**src/rtl/mm_read_frame_ctrl_if.sv**
```systemverilog
// AXI read-address and read-data channels between the frame read controller
// (master) and the memory port (slave).
interface mm_read_frame_ctrl_if #(
  parameter int ASIZE     = 29,
  parameter int LSIZE     = 9,
  parameter int AXI_DSIZE = 256,
  parameter int IDSIZE    = 4
);
  logic [IDSIZE-1:0]    axi_arid;
  logic [ASIZE-1:0]     axi_araddr;
  logic [LSIZE-1:0]     axi_arlen;
  logic [2:0]           axi_arsize;
  logic [1:0]           axi_arburst;
  logic                 axi_arvalid;
  logic                 axi_arready;
  logic [IDSIZE-1:0]    axi_rid;
  logic [AXI_DSIZE-1:0] axi_rdata;
  logic [1:0]           axi_rresp;
  logic                 axi_rlast;
  logic                 axi_rvalid;
  logic                 axi_rready;

  modport master (
    output axi_arid, axi_araddr, axi_arlen, axi_arsize, axi_arburst, axi_arvalid,
    input  axi_arready,
    input  axi_rid, axi_rdata, axi_rresp, axi_rlast, axi_rvalid,
    output axi_rready
  );

  modport slave (
    input  axi_arid, axi_araddr, axi_arlen, axi_arsize, axi_arburst, axi_arvalid,
    output axi_arready,
    output axi_rid, axi_rdata, axi_rresp, axi_rlast, axi_rvalid,
    input  axi_rready
  );
endinterface

```
**src/rtl/mm_read_frame_ctrl.sv**
```systemverilog
// Frame reader: walks vactive lines of line_beats AXI beats each, one burst in
// flight at a time, and streams the read data straight through.
//
// state      | meaning
// IDLE       | waiting for start
// WAIT_SPACE | next burst sized, waiting for downstream FIFO room
// ADDR       | AR request presented, waiting for arready
// DATA       | accepting R beats until rlast
// NEXT       | advance beat/line counters
// FIN        | frame over; done pulses on the following cycle
module mm_read_frame_ctrl #(
  parameter int ASIZE     = 29,
  parameter int LSIZE     = 9,
  parameter int AXI_DSIZE = 256,
  parameter int IDSIZE    = 4,
  parameter int ID        = 0,
  parameter int BURST_LEN = 128,
  parameter int LINE_STEP = 16384
) (
  input  logic                 clock,
  input  logic                 rst,
  input  logic                 start,
  input  logic [ASIZE-1:0]     baseaddr,
  input  logic [15:0]          vactive,
  input  logic [15:0]          line_beats,
  input  logic [9:0]           fifo_space,
  output logic                 busy,
  output logic                 done,
  output logic                 err,
  mm_read_frame_ctrl_if.master axi,
  output logic [AXI_DSIZE-1:0] odata,
  output logic                 ovalid,
  output logic                 ofirst,
  output logic                 olast
);

  localparam int          BYTES       = AXI_DSIZE / 8;
  localparam logic [15:0] BURST_LEN16 = 16'(BURST_LEN);

  typedef enum logic [2:0] {IDLE, WAIT_SPACE, ADDR, DATA, NEXT, FIN} state_t;

  state_t           state_q, state_d;
  logic [15:0]      vact_q, vact_d;
  logic [15:0]      lbeats_q, lbeats_d;
  logic [15:0]      line_idx_q, line_idx_d;
  logic [15:0]      beats_done_q, beats_done_d;
  logic [15:0]      beat_cnt_q, beat_cnt_d;
  logic [15:0]      len_q, len_d;
  logic [ASIZE-1:0] line_start_q, line_start_d;
  logic [ASIZE-1:0] araddr_q, araddr_d;
  logic [LSIZE-1:0] arlen_q, arlen_d;
  logic             err_q, err_d;
  logic             first_q, first_d;
  logic             done_q, done_d;

  logic [15:0] remaining;
  logic [15:0] burst_len;
  logic [15:0] beat_num;
  logic        rid_unused;

  assign remaining  = lbeats_q - beats_done_q;
  assign burst_len  = (remaining > BURST_LEN16) ? BURST_LEN16 : remaining;
  assign beat_num   = beat_cnt_q + 16'd1;
  assign rid_unused = ^axi.axi_rid;

  always_comb begin
    state_d      = state_q;
    vact_d       = vact_q;
    lbeats_d     = lbeats_q;
    line_idx_d   = line_idx_q;
    beats_done_d = beats_done_q;
    beat_cnt_d   = beat_cnt_q;
    len_d        = len_q;
    line_start_d = line_start_q;
    araddr_d     = araddr_q;
    arlen_d      = arlen_q;
    err_d        = err_q;
    first_d      = first_q;
    done_d       = (state_q == FIN);
    case (state_q)
      IDLE: begin
        if (start) begin
          vact_d       = vactive;
          lbeats_d     = line_beats;
          line_start_d = baseaddr;
          line_idx_d   = '0;
          beats_done_d = '0;
          err_d        = 1'b0;
          first_d      = 1'b1;
          state_d      = (vactive == 16'd0 || line_beats == 16'd0) ? FIN : WAIT_SPACE;
        end
      end
      WAIT_SPACE: begin
        if ({6'd0, fifo_space} >= burst_len) begin
          len_d      = burst_len;
          araddr_d   = line_start_q + ASIZE'(beats_done_q) * ASIZE'(BYTES);
          arlen_d    = LSIZE'(burst_len - 16'd1);
          beat_cnt_d = '0;
          state_d    = ADDR;
        end
      end
      ADDR: begin
        if (axi.axi_arready) state_d = DATA;
      end
      DATA: begin
        if (axi.axi_rvalid) begin
          beat_cnt_d = beat_num;
          first_d    = 1'b0;
          if (axi.axi_rresp != 2'b00) err_d = 1'b1;
          // rlast always closes the burst; a misplaced or missing one only flags err
          if (axi.axi_rlast) begin
            if (beat_num != len_q) err_d = 1'b1;
            state_d = NEXT;
          end else if (beat_num == len_q) begin
            err_d = 1'b1;
          end
        end
      end
      NEXT: begin
        if ({1'b0, beats_done_q} + {1'b0, len_q} < {1'b0, lbeats_q}) begin
          beats_done_d = beats_done_q + len_q;
          state_d      = WAIT_SPACE;
        end else begin
          beats_done_d = '0;
          line_idx_d   = line_idx_q + 16'd1;
          line_start_d = line_start_q + ASIZE'(LINE_STEP);
          state_d      = (line_idx_q + 16'd1 == vact_q) ? FIN : WAIT_SPACE;
        end
      end
      FIN:     state_d = IDLE;
      default: state_d = IDLE;
    endcase
  end

  always_ff @(posedge clock or posedge rst) begin
    if (rst) begin
      state_q      <= IDLE;
      vact_q       <= '0;
      lbeats_q     <= '0;
      line_idx_q   <= '0;
      beats_done_q <= '0;
      beat_cnt_q   <= '0;
      len_q        <= '0;
      line_start_q <= '0;
      araddr_q     <= '0;
      arlen_q      <= '0;
      err_q        <= 1'b0;
      first_q      <= 1'b0;
      done_q       <= 1'b0;
    end else begin
      state_q      <= state_d;
      vact_q       <= vact_d;
      lbeats_q     <= lbeats_d;
      line_idx_q   <= line_idx_d;
      beats_done_q <= beats_done_d;
      beat_cnt_q   <= beat_cnt_d;
      len_q        <= len_d;
      line_start_q <= line_start_d;
      araddr_q     <= araddr_d;
      arlen_q      <= arlen_d;
      err_q        <= err_d;
      first_q      <= first_d;
      done_q       <= done_d;
    end
  end

  assign axi.axi_arid    = IDSIZE'(ID);
  assign axi.axi_araddr  = araddr_q;
  assign axi.axi_arlen   = arlen_q;
  assign axi.axi_arsize  = 3'($clog2(BYTES));
  assign axi.axi_arburst = 2'b01;
  assign axi.axi_arvalid = (state_q == ADDR);
  assign axi.axi_rready  = (state_q == DATA);

  assign busy   = (state_q != IDLE);
  assign done   = done_q;
  assign err    = err_q;
  assign odata  = axi.axi_rdata;
  assign ovalid = axi.axi_rvalid && (state_q == DATA);
  assign ofirst = ovalid && first_q;
  assign olast  = ovalid &&
                  ({1'b0, beats_done_q} + {1'b0, beat_cnt_q} + 17'd1 == {1'b0, lbeats_q});

endmodule

```
**src/flat_wrapper.sv**
```systemverilog
// flat-port wrapper written by rule: the top's interface ports become plain ports
module mm_read_frame_ctrl_flat 
#(
  parameter int ASIZE     = 29,
  parameter int LSIZE     = 9,
  parameter int AXI_DSIZE = 256,
  parameter int IDSIZE    = 4,
  parameter int ID        = 0,
  parameter int BURST_LEN = 128,
  parameter int LINE_STEP = 16384
)
  (clock, rst, start, baseaddr, vactive, line_beats, fifo_space, busy, done, err, odata, ovalid, ofirst, olast, axi_axi_arid, axi_axi_araddr, axi_axi_arlen, axi_axi_arsize, axi_axi_arburst, axi_axi_arvalid, axi_axi_arready, axi_axi_rid, axi_axi_rdata, axi_axi_rresp, axi_axi_rlast, axi_axi_rvalid, axi_axi_rready);
  mm_read_frame_ctrl_if #(.ASIZE(ASIZE), .LSIZE(LSIZE), .AXI_DSIZE(AXI_DSIZE), .IDSIZE(IDSIZE)) axi_i ();
  input  logic clock;
  input  logic rst;
  input  logic start;
  input  logic [ASIZE-1:0] baseaddr;
  input  logic [15:0] vactive;
  input  logic [15:0] line_beats;
  input  logic [9:0] fifo_space;
  output logic busy;
  output logic done;
  output logic err;
  output logic [AXI_DSIZE-1:0] odata;
  output logic ovalid;
  output logic ofirst;
  output logic olast;
  output wire logic [$bits(axi_i.axi_arid)-1:0] axi_axi_arid;
  output wire logic [$bits(axi_i.axi_araddr)-1:0] axi_axi_araddr;
  output wire logic [$bits(axi_i.axi_arlen)-1:0] axi_axi_arlen;
  output wire logic [$bits(axi_i.axi_arsize)-1:0] axi_axi_arsize;
  output wire logic [$bits(axi_i.axi_arburst)-1:0] axi_axi_arburst;
  output wire logic [$bits(axi_i.axi_arvalid)-1:0] axi_axi_arvalid;
  input wire logic [$bits(axi_i.axi_arready)-1:0] axi_axi_arready;
  input wire logic [$bits(axi_i.axi_rid)-1:0] axi_axi_rid;
  input wire logic [$bits(axi_i.axi_rdata)-1:0] axi_axi_rdata;
  input wire logic [$bits(axi_i.axi_rresp)-1:0] axi_axi_rresp;
  input wire logic [$bits(axi_i.axi_rlast)-1:0] axi_axi_rlast;
  input wire logic [$bits(axi_i.axi_rvalid)-1:0] axi_axi_rvalid;
  output wire logic [$bits(axi_i.axi_rready)-1:0] axi_axi_rready;
  assign axi_axi_arid = axi_i.axi_arid;
  assign axi_axi_araddr = axi_i.axi_araddr;
  assign axi_axi_arlen = axi_i.axi_arlen;
  assign axi_axi_arsize = axi_i.axi_arsize;
  assign axi_axi_arburst = axi_i.axi_arburst;
  assign axi_axi_arvalid = axi_i.axi_arvalid;
  assign axi_i.axi_arready = axi_axi_arready;
  assign axi_i.axi_rid = axi_axi_rid;
  assign axi_i.axi_rdata = axi_axi_rdata;
  assign axi_i.axi_rresp = axi_axi_rresp;
  assign axi_i.axi_rlast = axi_axi_rlast;
  assign axi_i.axi_rvalid = axi_axi_rvalid;
  assign axi_axi_rready = axi_i.axi_rready;
  mm_read_frame_ctrl #(.ASIZE(ASIZE), .LSIZE(LSIZE), .AXI_DSIZE(AXI_DSIZE), .IDSIZE(IDSIZE), .ID(ID), .BURST_LEN(BURST_LEN), .LINE_STEP(LINE_STEP)) u_core (.clock(clock), .rst(rst), .start(start), .baseaddr(baseaddr), .vactive(vactive), .line_beats(line_beats), .fifo_space(fifo_space), .busy(busy), .done(done), .err(err), .axi(axi_i), .odata(odata), .ovalid(ovalid), .ofirst(ofirst), .olast(olast));
endmodule
```
**config.mk**
```make
export PLATFORM = ihp-sg13g2
export DESIGN_NAME = mm_read_frame_ctrl_flat
export DESIGN_NICKNAME = d
export VERILOG_FILES = /design/src/rtl/mm_read_frame_ctrl_if.sv /design/src/rtl/mm_read_frame_ctrl.sv /design/src/flat_wrapper.sv
export SDC_FILE = /design/constraint.sdc
export NUM_CORES = 1
export LEC_CHECK = 0
export ABC_CLOCK_PERIOD_IN_PS = 3300
export BUFFER_PORTS_ARGS = -buffer_cell sg13g2_buf_2
export CAP_MARGIN = 30
export CORE_MARGIN = 30
export CORE_UTILIZATION = 51
export CTS_CLUSTER_SIZE = 7
export DETAILED_ROUTE_END_ITERATION = 7
export PLACE_DENSITY_LB_ADDON = 0.15
export RECOVER_POWER = 100
export SLEW_MARGIN = 0
export SYNTH_ARGS = -nofsm -noshare
export SYNTH_HDL_FRONTEND = slang
export SYNTH_SLANG_ARGS = --single-unit
```
**constraint.sdc**
```tcl
create_clock -name clock -period 3.3 [get_ports clock]
set_input_delay 0 -clock clock [delete_from_list [all_inputs] [get_ports clock]]
set_output_delay 0 -clock clock [all_outputs]
set_load 0.01 [all_outputs]
```
After elaboration in Yosys (flattened, before gate mapping)

Cells that the tools add are included.
Widths: inputs -> output; s select.

Flip-flop bits (word level): 169
Bits of input ports: 339
Output and inout port bits: 311
Logic and storage cells: 91

$add $sub $neg: 10
Magnitude comparators: 3
Eq/ne operators: 15
Muxes and demuxes: 31
Reduce and logical (&&, ||, !) cells: 19

Operators by type and width:

| operator               | number |
|---|---|
| $mux 16                | 6 |
| $pmux 16 s2            | 3 |
| $mux 29                | 2 |
| $pmux 29 s2            | 1 |
| $add 16x16->17         | 2 |
| $add 16x1->16 const B  | 2 |
| $eq 16x16->1           | 2 |
| $logic_not 16->1       | 2 |
| $add 29x15->29 const B | 1 |
| $add 29x21->29         | 1 |
| $mux 3                 | 8 |
| $add 17x1->17 const B  | 1 |
| $eq 17x16->1           | 1 |
| $lt 17x16->1           | 1 |
| $add 16x16->16         | 1 |
| $ge 10x16->1           | 1 |
| $gt 16x8->1 const B    | 1 |
| $ne 16x16->1           | 1 |
| $sub 16x16->16         | 1 |
| $pmux 3 s5             | 1 |
| $reduce_and 3->1       | 3 |
| $sub 9x1->9 const B    | 1 |
| $mux 1                 | 8 |
| $ne 2x2->1 const B     | 4 |
| 12 further kinds       | 23 |

Longest topological paths before layout

Gate-level depths: netlist (run 1).

Depth after elaboration: 6
Gate-level depth with buffers: 21
Mapped depth without buffers: 13

Worst setup path before layout (run 1)

No wires, ideal clock.

Path kind: register to register
From: register u_core.beats_done_q[0]
To: register u_core.araddr_q[12] (netlist: u_core.axi.axi_araddr[12])
Setup time: 122 ps
Data arrival time: 2,224 ps
Required time: 3,178 ps
Path slack: 954 ps
Stages on the path, launching flop included: 19
Path buffers: 7
Clock period less this slack: 2,346 ps
Path through: dfrbpq_1 -> buf_8 -> nor2b_1 -> a221oi_1 -> buf_2 -> o21ai_1 -> buf_2 -> a21o_1 -> o21ai_1 -> mux2_1 -> nor4_1 -> and2_1 -> buf_1 -> nand4_1 -> a21oi_1 -> buf_2 -> buf_4 -> buf_4 -> mux2_1

Longest elaborated chain between the ends: 5
Elaborated cells between the ends (all ways): 6
Those cells by class: 2 x add/sub; 2 x order compare; 1 x mux; 1 x reduce/logical

RTL lines:

| element                    | RTL line                  | RTL |
|---|---|---|
| start: declaration         | mm_read_frame_ctrl.sv:46  | `logic [15:0] beats_done_q, beats_done_d;` |
| start signal: assignment   | mm_read_frame_ctrl.sv:155 | `beats_done_q <= beats_done_d;` |
| $sub 16x16->16             | mm_read_frame_ctrl.sv:61  | `assign remaining = lbeats_q - beats_done_q;` |
| $gt 16x8->1                | mm_read_frame_ctrl.sv:62  | `assign burst_len = (remaining > BURST_LEN16) ? BURST_LEN16 : remaining;` |
| $mux 16                    | mm_read_frame_ctrl.sv:62  |  |
| $ge 10x16->1               | mm_read_frame_ctrl.sv:94  | `if ({6'd0, fifo_space} >= burst_len) begin` |
| $reduce_and 2->1 (no line) | n/a                       |  |
| end signal: assignment     | mm_read_frame_ctrl.sv:159 | `araddr_q <= araddr_d;` |
| end: declaration           | mm_read_frame_ctrl.sv:50  | `logic [ASIZE-1:0] araddr_q, araddr_d;` |

Several ways; a longest one is shown, not always the timed one.
A chain may end at the register's enable or synchronous reset.

Worst setup path after layout (run 1)

From: register u_core.beats_done_q[1]
To: register u_core.line_idx_q[12]

Longest elaborated chain between the ends: 4

RTL lines:

| element                    | RTL line                  | RTL |
|---|---|---|
| $add 16x16->17             | mm_read_frame_ctrl.sv:120 | `if ({1'b0, beats_done_q} + {1'b0, len_q} < {1'b0, lbeats_q}) begin` |
| $lt 17x16->1               | mm_read_frame_ctrl.sv:120 |  |
| $ne 2x2->1 (no line)       | n/a                       |  |
| $reduce_and 3->1 (no line) | n/a                       |  |
| end signal: assignment     | mm_read_frame_ctrl.sv:154 | `line_idx_q <= line_idx_d;` |
| end: declaration           | mm_read_frame_ctrl.sv:45  | `logic [15:0] line_idx_q, line_idx_d;` |

Every way passes these cells.

==> results_dict.tcl, run 1 <==
set metrics [dict create \
    share_of_post_route_cells_with_drive_strength_above_1 0.0749 \
    violations "fanout limit" \
    timing.final.setup_violations 0 \
    synth-main-ff-cell "dfrbpq_1" \
    maxCapViolCount 0 \
    compound_gate_fraction_of_synth_area 0.145 \
    setup_total_negative_slack_ns 0 \
    tritoncts "done" \
    die_height_um 281 \
    worst-r2r-setup-slack_ns 0.28 \
    rows 58 \
    slowest_stage "a221oi_1" \
    totalPowerFinal_mw 9.99 \
    insertedDiodeCount 0 \
    ys_seq_area_frac 0.314 \
    grt.total_usage 0.101 \
    timing.slew.headroom 0.745 \
    final_net_count 2210 \
    cp_cell_sequence "buf_1 -> or2_1 -> a221oi_1 -> nor2_1 -> a22oi_1 -> and2_1 -> xor2_1 -> a221oi_1 -> o21ai_1 -> and4_1 -> nor4_2 -> buf_1 -> or2_1 -> buf_2 -> nand4_1 -> o21ai_1" \
    syn-instance-count 1951 \
    clk-insertion-delay-late_ns 0.38 \
    critical_path.max_stage_delay_ns 0.36 \
    synth_simple_gate_area_frac 0.246 \
    final_critical_path_setup_slack_ns 0.277 \
    design.portCount 650 \
    yosys_register_bits 160 \
    peakVddDrop_mv 6.10 \
    hold-worst-slack_ns 0.00000803 \
    final_design_instance_area_without_fill_sq_um 25900 \
    power.static_leakage_nw 1540 \
    power_density_nw_per_um2 385 \
    overflow 0 \
    worst_path_dominant_cell_family "simple AND/OR/NAND/NOR gates" \
    largest_family_of_logic_cells_by_synthesized_area "simple AND/OR/NAND/NOR gates" \
    skew_ns 0.00856 \
    cp-startpoint "u_core.beats_done_q[1]" \
    yosysUniqueCellTypes 35 \
    grt_pass1_vias 12400 \
    remaining_drc_errors 0 \
    netlist_area_sq_um 24900 \
    postSynthAreaPerCell_sq_um 12.8 \
    setup.worst_path.start_class "flip-flop" \
    cp_max_fo 8 \
    postLayoutCoreUtil 0.536 \
    portBuffers 124 \
    die_w_um 281 \
    core_area_sq_um 48400 \
    antenna_found_initial 0 \
    via_per_inst 6.66 \
    numPlacedInstances 1748 \
    vias 12400 \
    totalWireLength_um 63000 \
    num_tap_cells 0 \
    worstSetupEndpointType "flip-flop" \
    critical_path_buffer_and_inverter_count 3 \
    place_worst_setup_slack_ns 0.283 \
    clockRootBuffer "buf_8" \
    hpwl_um 51700 \
    timing.critical_path.depth 16 \
    area_delta_synth_final_pct 3.90 \
    yosysTopAreaCell "dfrbpq_1" \
    cts.path.max_buffers 3 \
    initial_utilization 0.515 \
    wl_per_cell_um 33.7 \
    max_slew.worst_pin.slew_ns 0.640 \
    synth_mux_area_frac 0.0604 \
    run_status "finished with violations" \
    regToRegEndpoint "u_core.line_idx_q[12]" \
    fp.dieArea_sq_um 79100 \
    layout.cells.non_filler 1869 \
    clkSinkCount 160 \
    place.gp.congestion 0.555 \
    yosys-top-cells-area "dfrbpq_1, buf_1, mux2_1, o21ai_1, xnor2_1" \
    cts_htree_levels 5 \
    instance_area_at_placement_sq_um 23400 \
    layout_min_cycle_time_ns 3.02 \
    cts_resized 0 \
    clock.fmax_mhz 331 \
    cp_data_required_time_ns 3.54 \
    detail_route.first_pass.iterations 4 \
    worstRegToRegCells 16 \
    synth.top_cell.area_share 0.314 \
    drtAntennaViolNets 0 \
    numCtsBuffers 49 \
    num-fill-cells 2805 \
    rsz0062_at_grt "no" \
    drv_fanout 1 \
    finalMaxSlewViolations 0 \
    type_of_the_setup_path_with_the_least_slack "reg -> reg" \
    worst-endpoint-arrival_ns 3.26 \
    synth-warning-count 1 \
    crit_end "u_core.line_idx_q[12]" \
    synth_xor_area_frac 0.0652 \
    clkSlewWorstSetupHoldPaths_ns 0.03 \
    period_share 0.916 \
    reg2reg_from "u_core.beats_done_q[1]" \
    holdCritPathClass "in -> out" \
    grt_pass1_wl_um 92000 \
    grt_max_degree 17 \
    report.final.hold_viol_count 0 \
    number_of_drc_markers_in_iteration_0 630 \
]
==> sequential cells by signal (all words and copies together), names as in the netlist, 8 cells and up <==
name and cells:
u_core.axi.axi_araddr 29, u_core.axi.axi_arlen 8, u_core.beat_cnt_q 16, u_core.beats_done_q 16, u_core.lbeats_q 16, u_core.len_q 8, u_core.line_idx_q 16, u_core.line_start_q 29
u_core.vact_q 16
==> cell usage in the layout, fill, tap and decap left out, drive strengths merged, types with 30 or more instances in the layout <==
cell type,count
buf,321
dfrbpq,160
nor2,152
o21ai,151
nand2,145
a21oi,103
xnor2,86
mux2,83
nand3,72
inv,69
dlygate4sd3,68
nor3,62
and2,43
a22oi,39
a221oi,36
nand2b,36
nand4,35
nor4,30
==> what timing repair did <==
action / in CTS / in global routing
hold endpoints to repair: 67 / 0
setup endpoints to repair: 0 / 20
hold buffers: 68 / 0
setup buffers: 0 / 4
==> routing by layer <==
metal,routed length (um),vias up,track usage
Metal1,-,6240,-
Metal3,28200,367,0.165
Metal4,1960,28,0.00364
Metal5,1630,-,0.00960
Metal2,31200,5805,0.232
==> where the power goes <==
| group | total (mW) | internal, mW | switching [mW] |
|---|---|---|---|
| Combinational | 3.76 | 1.66 | 2.10 |
| Clock | 2.13 | 1.44 | 0.691 |
| Sequential | 4.10 | 3.63 | 0.469 |
==> final cells by class <==
type,count,area [sq um],area share
tie,9,65.3,0.00252
clock buffer,49,1500,0.0580
inverter,69,376,0.0145
multi-input combinational,1242,12900,0.497
sequential,160,7840,0.302
timing repair buffer,340,3260,0.126
==> logic make-up after synthesis <==
logic type      count (synthesis)
simple gates                  689
buf+inv                       547
compound gates                358
flops                         160
xor+xnor                      112
mux                            83
other cells                     2
==> cells in the mapped netlist, drive strengths merged, types with 39 or more instances <==
library cell / count
buf: 478
dfrbpq: 160
nor2: 152
o21ai: 151
nand2: 145
a21oi: 103
xnor2: 86
mux2: 83
nand3: 72
inv: 69
nor3: 62
and2: 43
a22oi: 39
==> worst min-delay path by stage <==
stage / startpoint / to / cells past startpoint
6_report: axi_axi_rdata[14] / odata[14] / 0
5_1_grt: axi_axi_rdata[199] / odata[199] / 0
4_1_cts: axi_axi_rdata[121] / odata[121] / 0
3_5_place_dp: axi_axi_rdata[121] / odata[121] / 0
3_3_place_gp: axi_axi_rdata[121] / odata[121] / 0
2_1_floorplan: axi_axi_rdata[0] / odata[0] / 1
Power figures use the tool's default switching activity.
==> inputs of run 2 (changes only) <==
- ABC_CLOCK_PERIOD_IN_PS: 3300 -> 3200
- PLACE_DENSITY: not set -> 0.86
- PLACE_DENSITY_LB_ADDON: 0.15 -> not set
- clock period: 3.3 -> 3.2 ns (I/O delays scaled with it)
==> run 2 against run 1 <==
Net effect: the flow still finishes with violations (fanout limit); clock-buffer cell count unchanged; non-clock buffer count up 10; flip-flop and latch count unchanged; power up 3.6%; register-to-register slack worse by 0.09 ns; design area up 0.31%; die area unchanged; setup slack worse by 0.098 ns; critical path type is now reg -> out; largest cell class unchanged.
==> results_dict.tcl, run 2 (synthesis results as in run 1) <==
set metrics [dict create \
    leading_cell_type_in_the_layout_fill_and_taps_excluded "buf_1" \
    share_of_post_route_cells_with_drive_strength_above_1 0.0777 \
    clkSlewWorstSetupHoldPaths_ns 0.03 \
    clkSinkCount 160 \
    peakVddDrop_mv 8.08 \
    timing.slew.headroom 0.805 \
    postLayoutCoreUtil 0.537 \
    layout.cells.non_filler 1879 \
    layer_with_the_highest_usage "Metal2" \
    via_per_inst 7.08 \
    layout_min_cycle_time_ns 3.02 \
    layout.cells.most_common_list "buf_1, dfrbpq_1, o21ai_1, nor2_1, nand2_1" \
    drv_fanout 1 \
    critical_path_buffer_and_inverter_count 4 \
    num-fill-cells 2608 \
    vias 13300 \
    area_delta_synth_final_pct 4.23 \
    timing.final.setup_violations 0 \
    overflow 0 \
    layout.area.seq_sq_um 7840 \
    switching_power_mw 3.41 \
    hold_depth 0 \
    die_height_um 281 \
    cell_internal_pwr_mw 6.94 \
    number_of_drc_markers_in_iteration_0 1025 \
    setup.worst_path.start_class "flip-flop" \
    rows 58 \
    clk-insertion-delay-late_ns 0.37 \
    type_of_the_setup_path_with_the_least_slack "reg -> out" \
    routed-wl-metal3_um 28000 \
    design.portCount 650 \
    worstRegToRegCells 18 \
    wl_metal2_um 30900 \
    worstSetupEndpointType "output pin" \
    worst_path_dominant_cell_family "compound AO/OA/AOI/OAI gates" \
    setup_total_negative_slack_ns 0 \
    timing.critical_path.depth 17 \
    drtAntennaViolNets 0 \
    finalMaxSlewViolations 0 \
    grt_use_metal3 0.160 \
    place.gp.congestion 0.575 \
    violations "fanout limit" \
    period_share 0.944 \
    grt_pass1_wl_um 95600 \
    antenna_found_initial 0 \
    detail_route.first_pass.iterations 4 \
    combPwrFrac 0.378 \
    cp_max_fo 7 \
    power.static_leakage_nw 1580 \
    clock.fmax_mhz 331 \
    tritoncts "done" \
    totalWireLength_um 65300 \
    grt_max_degree 17 \
    grt.total_usage 0.104 \
    clockRootBuffer "buf_8" \
    grt_pass1_vias 12800 \
    slowest_stage "dfrbpq_1" \
    cts.path.max_buffers 3 \
    numPlacedInstances 1752 \
    run_status "finished with violations" \
    multiInputGateArea_sq_um 12900 \
    final_net_count 2220 \
    wl_metal4_um 5120 \
    core_area_sq_um 48400 \
    holdCritPathClass "in -> out" \
    maxCapViolCount 0 \
    hold-worst-slack_ns 0.00000804 \
    hpwl_um 51800 \
    max_slew.worst_pin.slew_ns 0.490 \
    power_frac_clock 0.210 \
    cts_htree_levels 5 \
    power_density_nw_per_um2 398 \
    num_tap_cells 0 \
    cp_cell_sequence "buf_1 -> buf_1 -> and2_1 -> a221oi_1 -> a221oi_1 -> buf_2 -> nor4_1 -> nor4_2 -> o21ai_1 -> nand3_1 -> a21o_1 -> o21ai_1 -> mux2_1 -> o21ai_1 -> nand3_1 -> a21oi_1 -> buf_1" \
    cp_data_required_time_ns 3.20 \
    die_w_um 281 \
    report.final.hold_viol_count 0 \
    skew_ns 0.00447 \
    grt.metal4_usage 0.0124 \
    insertedDiodeCount 0 \
    power.share.switching 0.329 \
    pwr-share-seq 0.411 \
    numCtsBuffers 49 \
    initial_utilization 0.515 \
    fp.dieArea_sq_um 79100 \
    grt_util_metal2 0.245 \
    remaining_drc_errors 0 \
    worst-endpoint-arrival_ns 3.02 \
    critical_path.max_stage_delay_ns 0.23 \
    portBuffers 124 \
    wl_per_cell_um 34.7 \
]
run 2: power by group through the flow:
stage / registers (mW) / logic (mW) / clock network (mW)
3_3_place_gp: 4.24 / 3.65 / 0
5_1_grt: 4.34 / 4.29 / 2.27
6_report: 4.26 / 3.92 / 2.18
4_1_cts: 4.26 / 3.89 / 2.18
2_1_floorplan: 3.97 / 3.34 / 0
3_5_place_dp: 4.27 / 3.81 / 0
run 2: worst reg2reg max path, stage delays in order, from the launching register on:
cell	delay, ns
dfrbpq_1	0.25
a22oi_1	0.16
o21ai_1	0.12
buf_2	0.11
buf_1	0.16
a21oi_2	0.13
a221oi_1	0.23
a21oi_1	0.11
nor4_1	0.19
a221oi_1	0.12
o21ai_1	0.17
and4_1	0.20
nor4_2	0.06
buf_2	0.13
nor2_2	0.17
buf_4	0.18
buf_1	0.17
o21ai_1	0.10
o21ai_1	0.08
run 2: area by class of cell:
cell class / instances / area share
Inverter: 69 / 0.0144
Clock buffer: 49 / 0.0578
Multi-Input combinational cell: 1242 / 0.496
Tie cell: 9 / 0.00251
Sequential cell: 160 / 0.301
Timing Repair Buffer: 350 / 0.128
run 2: per-stage QoR:
| stage | setup WS, ns | cell area [sq um] | total power [mW] |
|---|---|---|---|
| after detailed placement | 0.161 | 23400 | 8.07 |
| after CTS | 0.0759 | 26000 | 10.3 |
| after floorplan | 0.269 | 25000 | 7.31 |
| after global placement | 0.343 | 23400 | 7.89 |
| after global routing | -0.00907 | 26000 | 10.9 |
| final | 0.179 | 26000 | 10.4 |
run 2: worst paths after layout:
path / startpoint / to / slack [ns]
min in group asynchronous: rst / u_core.axi.axi_arlen[6] / 0.26
max reg2reg: u_core.len_q[1] / u_core.line_start_q[25] / 0.19
min reg2reg: u_core.err / u_core.err / 0.29
max: u_core.beats_done_q[3] / olast / 0.18
min: axi_axi_rdata[165] / odata[165] / 0.000008
max in group asynchronous: rst / u_core.line_start_q[0] / 2.16
run 2: timing repair:
action                                  in CTS  in global routing
hold buffers                                68                  0
endpoints found under the setup margin       0                 46
gates resized for setup                      0                  5
setup buffers                                0                 10
hold endpoints to repair                    65                  0
run 2: per-layer routing:
layer | up-vias | part of all wire
Metal3 | 795 | 0.43
Metal1 | 6262 | -
Metal4 | 31 | 0.079
Metal5 | - | 0.019
Metal2 | 6219 | 0.47
==> inputs of run 3 (changes only) <==
- CORE_UTILIZATION: 51 -> 50
- PLACE_DENSITY: 0.86 -> 0.84
==> run 3 against run 2 <==
Net effect: the flow still finishes with violations (fanout limit); largest power group unchanged; critical path depth is the same; highest routed layer unchanged; first-iteration DRC count grew 19%; non-clock buffer count grew 4; sequential share of layout area shrank 0.073 points; critical endpoint is now u_core.beats_done_q[11]; core utilization shrank 1.2 points; combinational power is essentially flat; global-route usage shrank 0.14 points; flip-flop and latch count is the same; via count shrank 0.32%; clock skew grew 0.016 ns; power shrank 0.37%.
==> results_dict.tcl, run 3 (synthesis results as in run 1) <==
set metrics [dict create \
    layout_min_cycle_time_ns 2.97 \
    clk-insertion-delay-late_ns 0.38 \
    num-fill-cells 2752 \
    remaining_drc_errors 0 \
    num_tap_cells 0 \
    final_net_count 2224 \
    type_of_the_setup_path_with_the_least_slack "reg -> reg" \
    finalMaxSlewViolations 0 \
    layout.cells.most_common_list "buf_1, dfrbpq_1, o21ai_1, nor2_1, nand2_1" \
    report.final.hold_viol_count 0 \
    grt_pass1_wl_um 94800 \
    hold-worst-slack_ns 0.00000825 \
    power_density_nw_per_um2 396 \
    clock.fmax_mhz 336 \
    grt_max_degree 17 \
    cp_cell_sequence "buf_2 -> or2_1 -> a221oi_1 -> nor2_1 -> a22oi_1 -> a21oi_1 -> nor4_1 -> a221oi_1 -> o21ai_1 -> and4_1 -> nor4_2 -> buf_2 -> buf_1 -> nor2_2 -> buf_1 -> nand4_1 -> o21ai_1" \
    area_delta_synth_final_pct 4.48 \
    portBuffers 124 \
    setup.worst_path.start_class "flip-flop" \
    antenna_found_initial 0 \
    cp_data_required_time_ns 3.43 \
    cp_max_fo 8 \
    peakVddDrop_mv 4.55 \
    timing.final.setup_violations 0 \
    worst-endpoint-arrival_ns 3.21 \
    totalWireLength_um 65400 \
    max_slew.worst_pin.slew_ns 0.615 \
    maxCapViolCount 0 \
    power.static_leakage_nw 1640 \
    holdCritPathClass "in -> out" \
    clkSlewWorstSetupHoldPaths_ns 0.03 \
    routed-wl-metal3_um 27700 \
    place.gp.congestion 0.585 \
    die_w_um 283 \
    via_per_inst 7.04 \
    die_height_um 283 \
    clkSinkCount 160 \
    hpwl_um 52800 \
    detail_route.first_pass.iterations 5 \
    design.portCount 650 \
    drv_fanout 1 \
    drtAntennaViolNets 0 \
    worst-r2r-setup-slack_ns 0.23 \
    worst_path_dominant_cell_family "simple AND/OR/NAND/NOR gates" \
    skew_ns 0.0200 \
    wl_metal2_um 31900 \
    period_share 0.929 \
    number_of_drc_markers_in_iteration_0 1223 \
    tritoncts "done" \
    clockRootBuffer "buf_8" \
    overflow 0 \
    insertedDiodeCount 0 \
    critical_path_buffer_and_inverter_count 4 \
    grt.total_usage 0.102 \
    rows 59 \
    fp.dieArea_sq_um 80300 \
    leading_cell_type_in_the_layout_fill_and_taps_excluded "buf_1" \
    critical_path.max_stage_delay_ns 0.40 \
    violations "fanout limit" \
    cts.path.max_buffers 3 \
    grt_pass1_vias 12500 \
    run_status "finished with violations" \
    wl_metal4_um 5000 \
    numCtsBuffers 49 \
    numPlacedInstances 1749 \
    slowest_stage "a221oi_1" \
    layout.cells.non_filler 1883 \
    wl_per_cell_um 34.7 \
    core_area_sq_um 49700 \
    share_of_post_route_cells_with_drive_strength_above_1 0.0823 \
    vias 13300 \
    cts_htree_levels 5 \
    timing.slew.headroom 0.755 \
    initial_utilization 0.502 \
    worstSetupEndpointType "flip-flop" \
]
run 3: cell types whose count changed in the layout (fill, tap and decap cells not counted), sizes merged:
cell         delta
dlygate4sd3     +1
buf             +3
run 3: what timing repair did:
item / 4_1_cts / 5_1_grt
endpoints found under the setup margin: 0 / 48
hold buffers: 69 / 0
gates resized for setup: 0 / 5
hold endpoints to repair: 70 / 0
setup buffers: 0 / 16
run 3: worst paths after layout:
check,cells after the start,to,from
max,17,u_core.beats_done_q[11],u_core.beats_done_q[1]
max in group asynchronous,7,u_core.beat_cnt_q[1],rst
min,0,odata[218],axi_axi_rdata[218]
min in group asynchronous,3,u_core.vact_q[15],rst
max reg2reg,17,u_core.beats_done_q[11],u_core.beats_done_q[1]
min reg2reg,2,u_core.err,u_core.err
run 3: worst register-to-register path, delay by kind of cell, from the launching register on:
kind,cells,stage delay [ns]
AND/OR/NAND/NOR,7,1.04
AO/OA/AOI/OAI,6,1.01
buffers and inverters,4,0.53
flip-flops,1,0.25
run 3: layout make-up:
| class | instances | area, sq um | share of cell area |
|---|---|---|---|
| Tie cell | 9 | 65.3 | 0.00251 |
| Inverter | 69 | 376 | 0.0144 |
| Clock buffer | 49 | 1500 | 0.0577 |
| Multi-Input combinational cell | 1242 | 12900 | 0.495 |
| Sequential cell | 160 | 7840 | 0.301 |
| Timing Repair Buffer | 354 | 3380 | 0.130 |
run 3: stage by stage:
stage	utilization	setup slack (ns)	cell area [sq um]	setup TNS, ns	total power, mW
3_5_place_dp	0.471	0.187	23400	0	8.09
5_1_grt	0.525	-0.0494	26100	-0.176	10.9
4_1_cts	0.524	0.137	26000	0	10.3
6_report	0.525	0.227	26100	0	10.3
3_3_place_gp	0.471	0.247	23400	0	7.90
2_1_floorplan	-	0.269	25000	0	7.31
run 3: where the power goes:
| part | internal [mW] | switching, mW |
|---|---|---|
| registers | 3.75 | 0.505 |
| clock network | 1.48 | 0.687 |
| logic | 1.72 | 2.18 |
run 3: layer usage:
metal	GRT usage	vias up	share of wire
Metal5	0.00464	-	0.013
Metal4	0.0112	29	0.076
Metal3	0.156	814	0.42
Metal2	0.248	6160	0.49
Metal1	-	6262	-
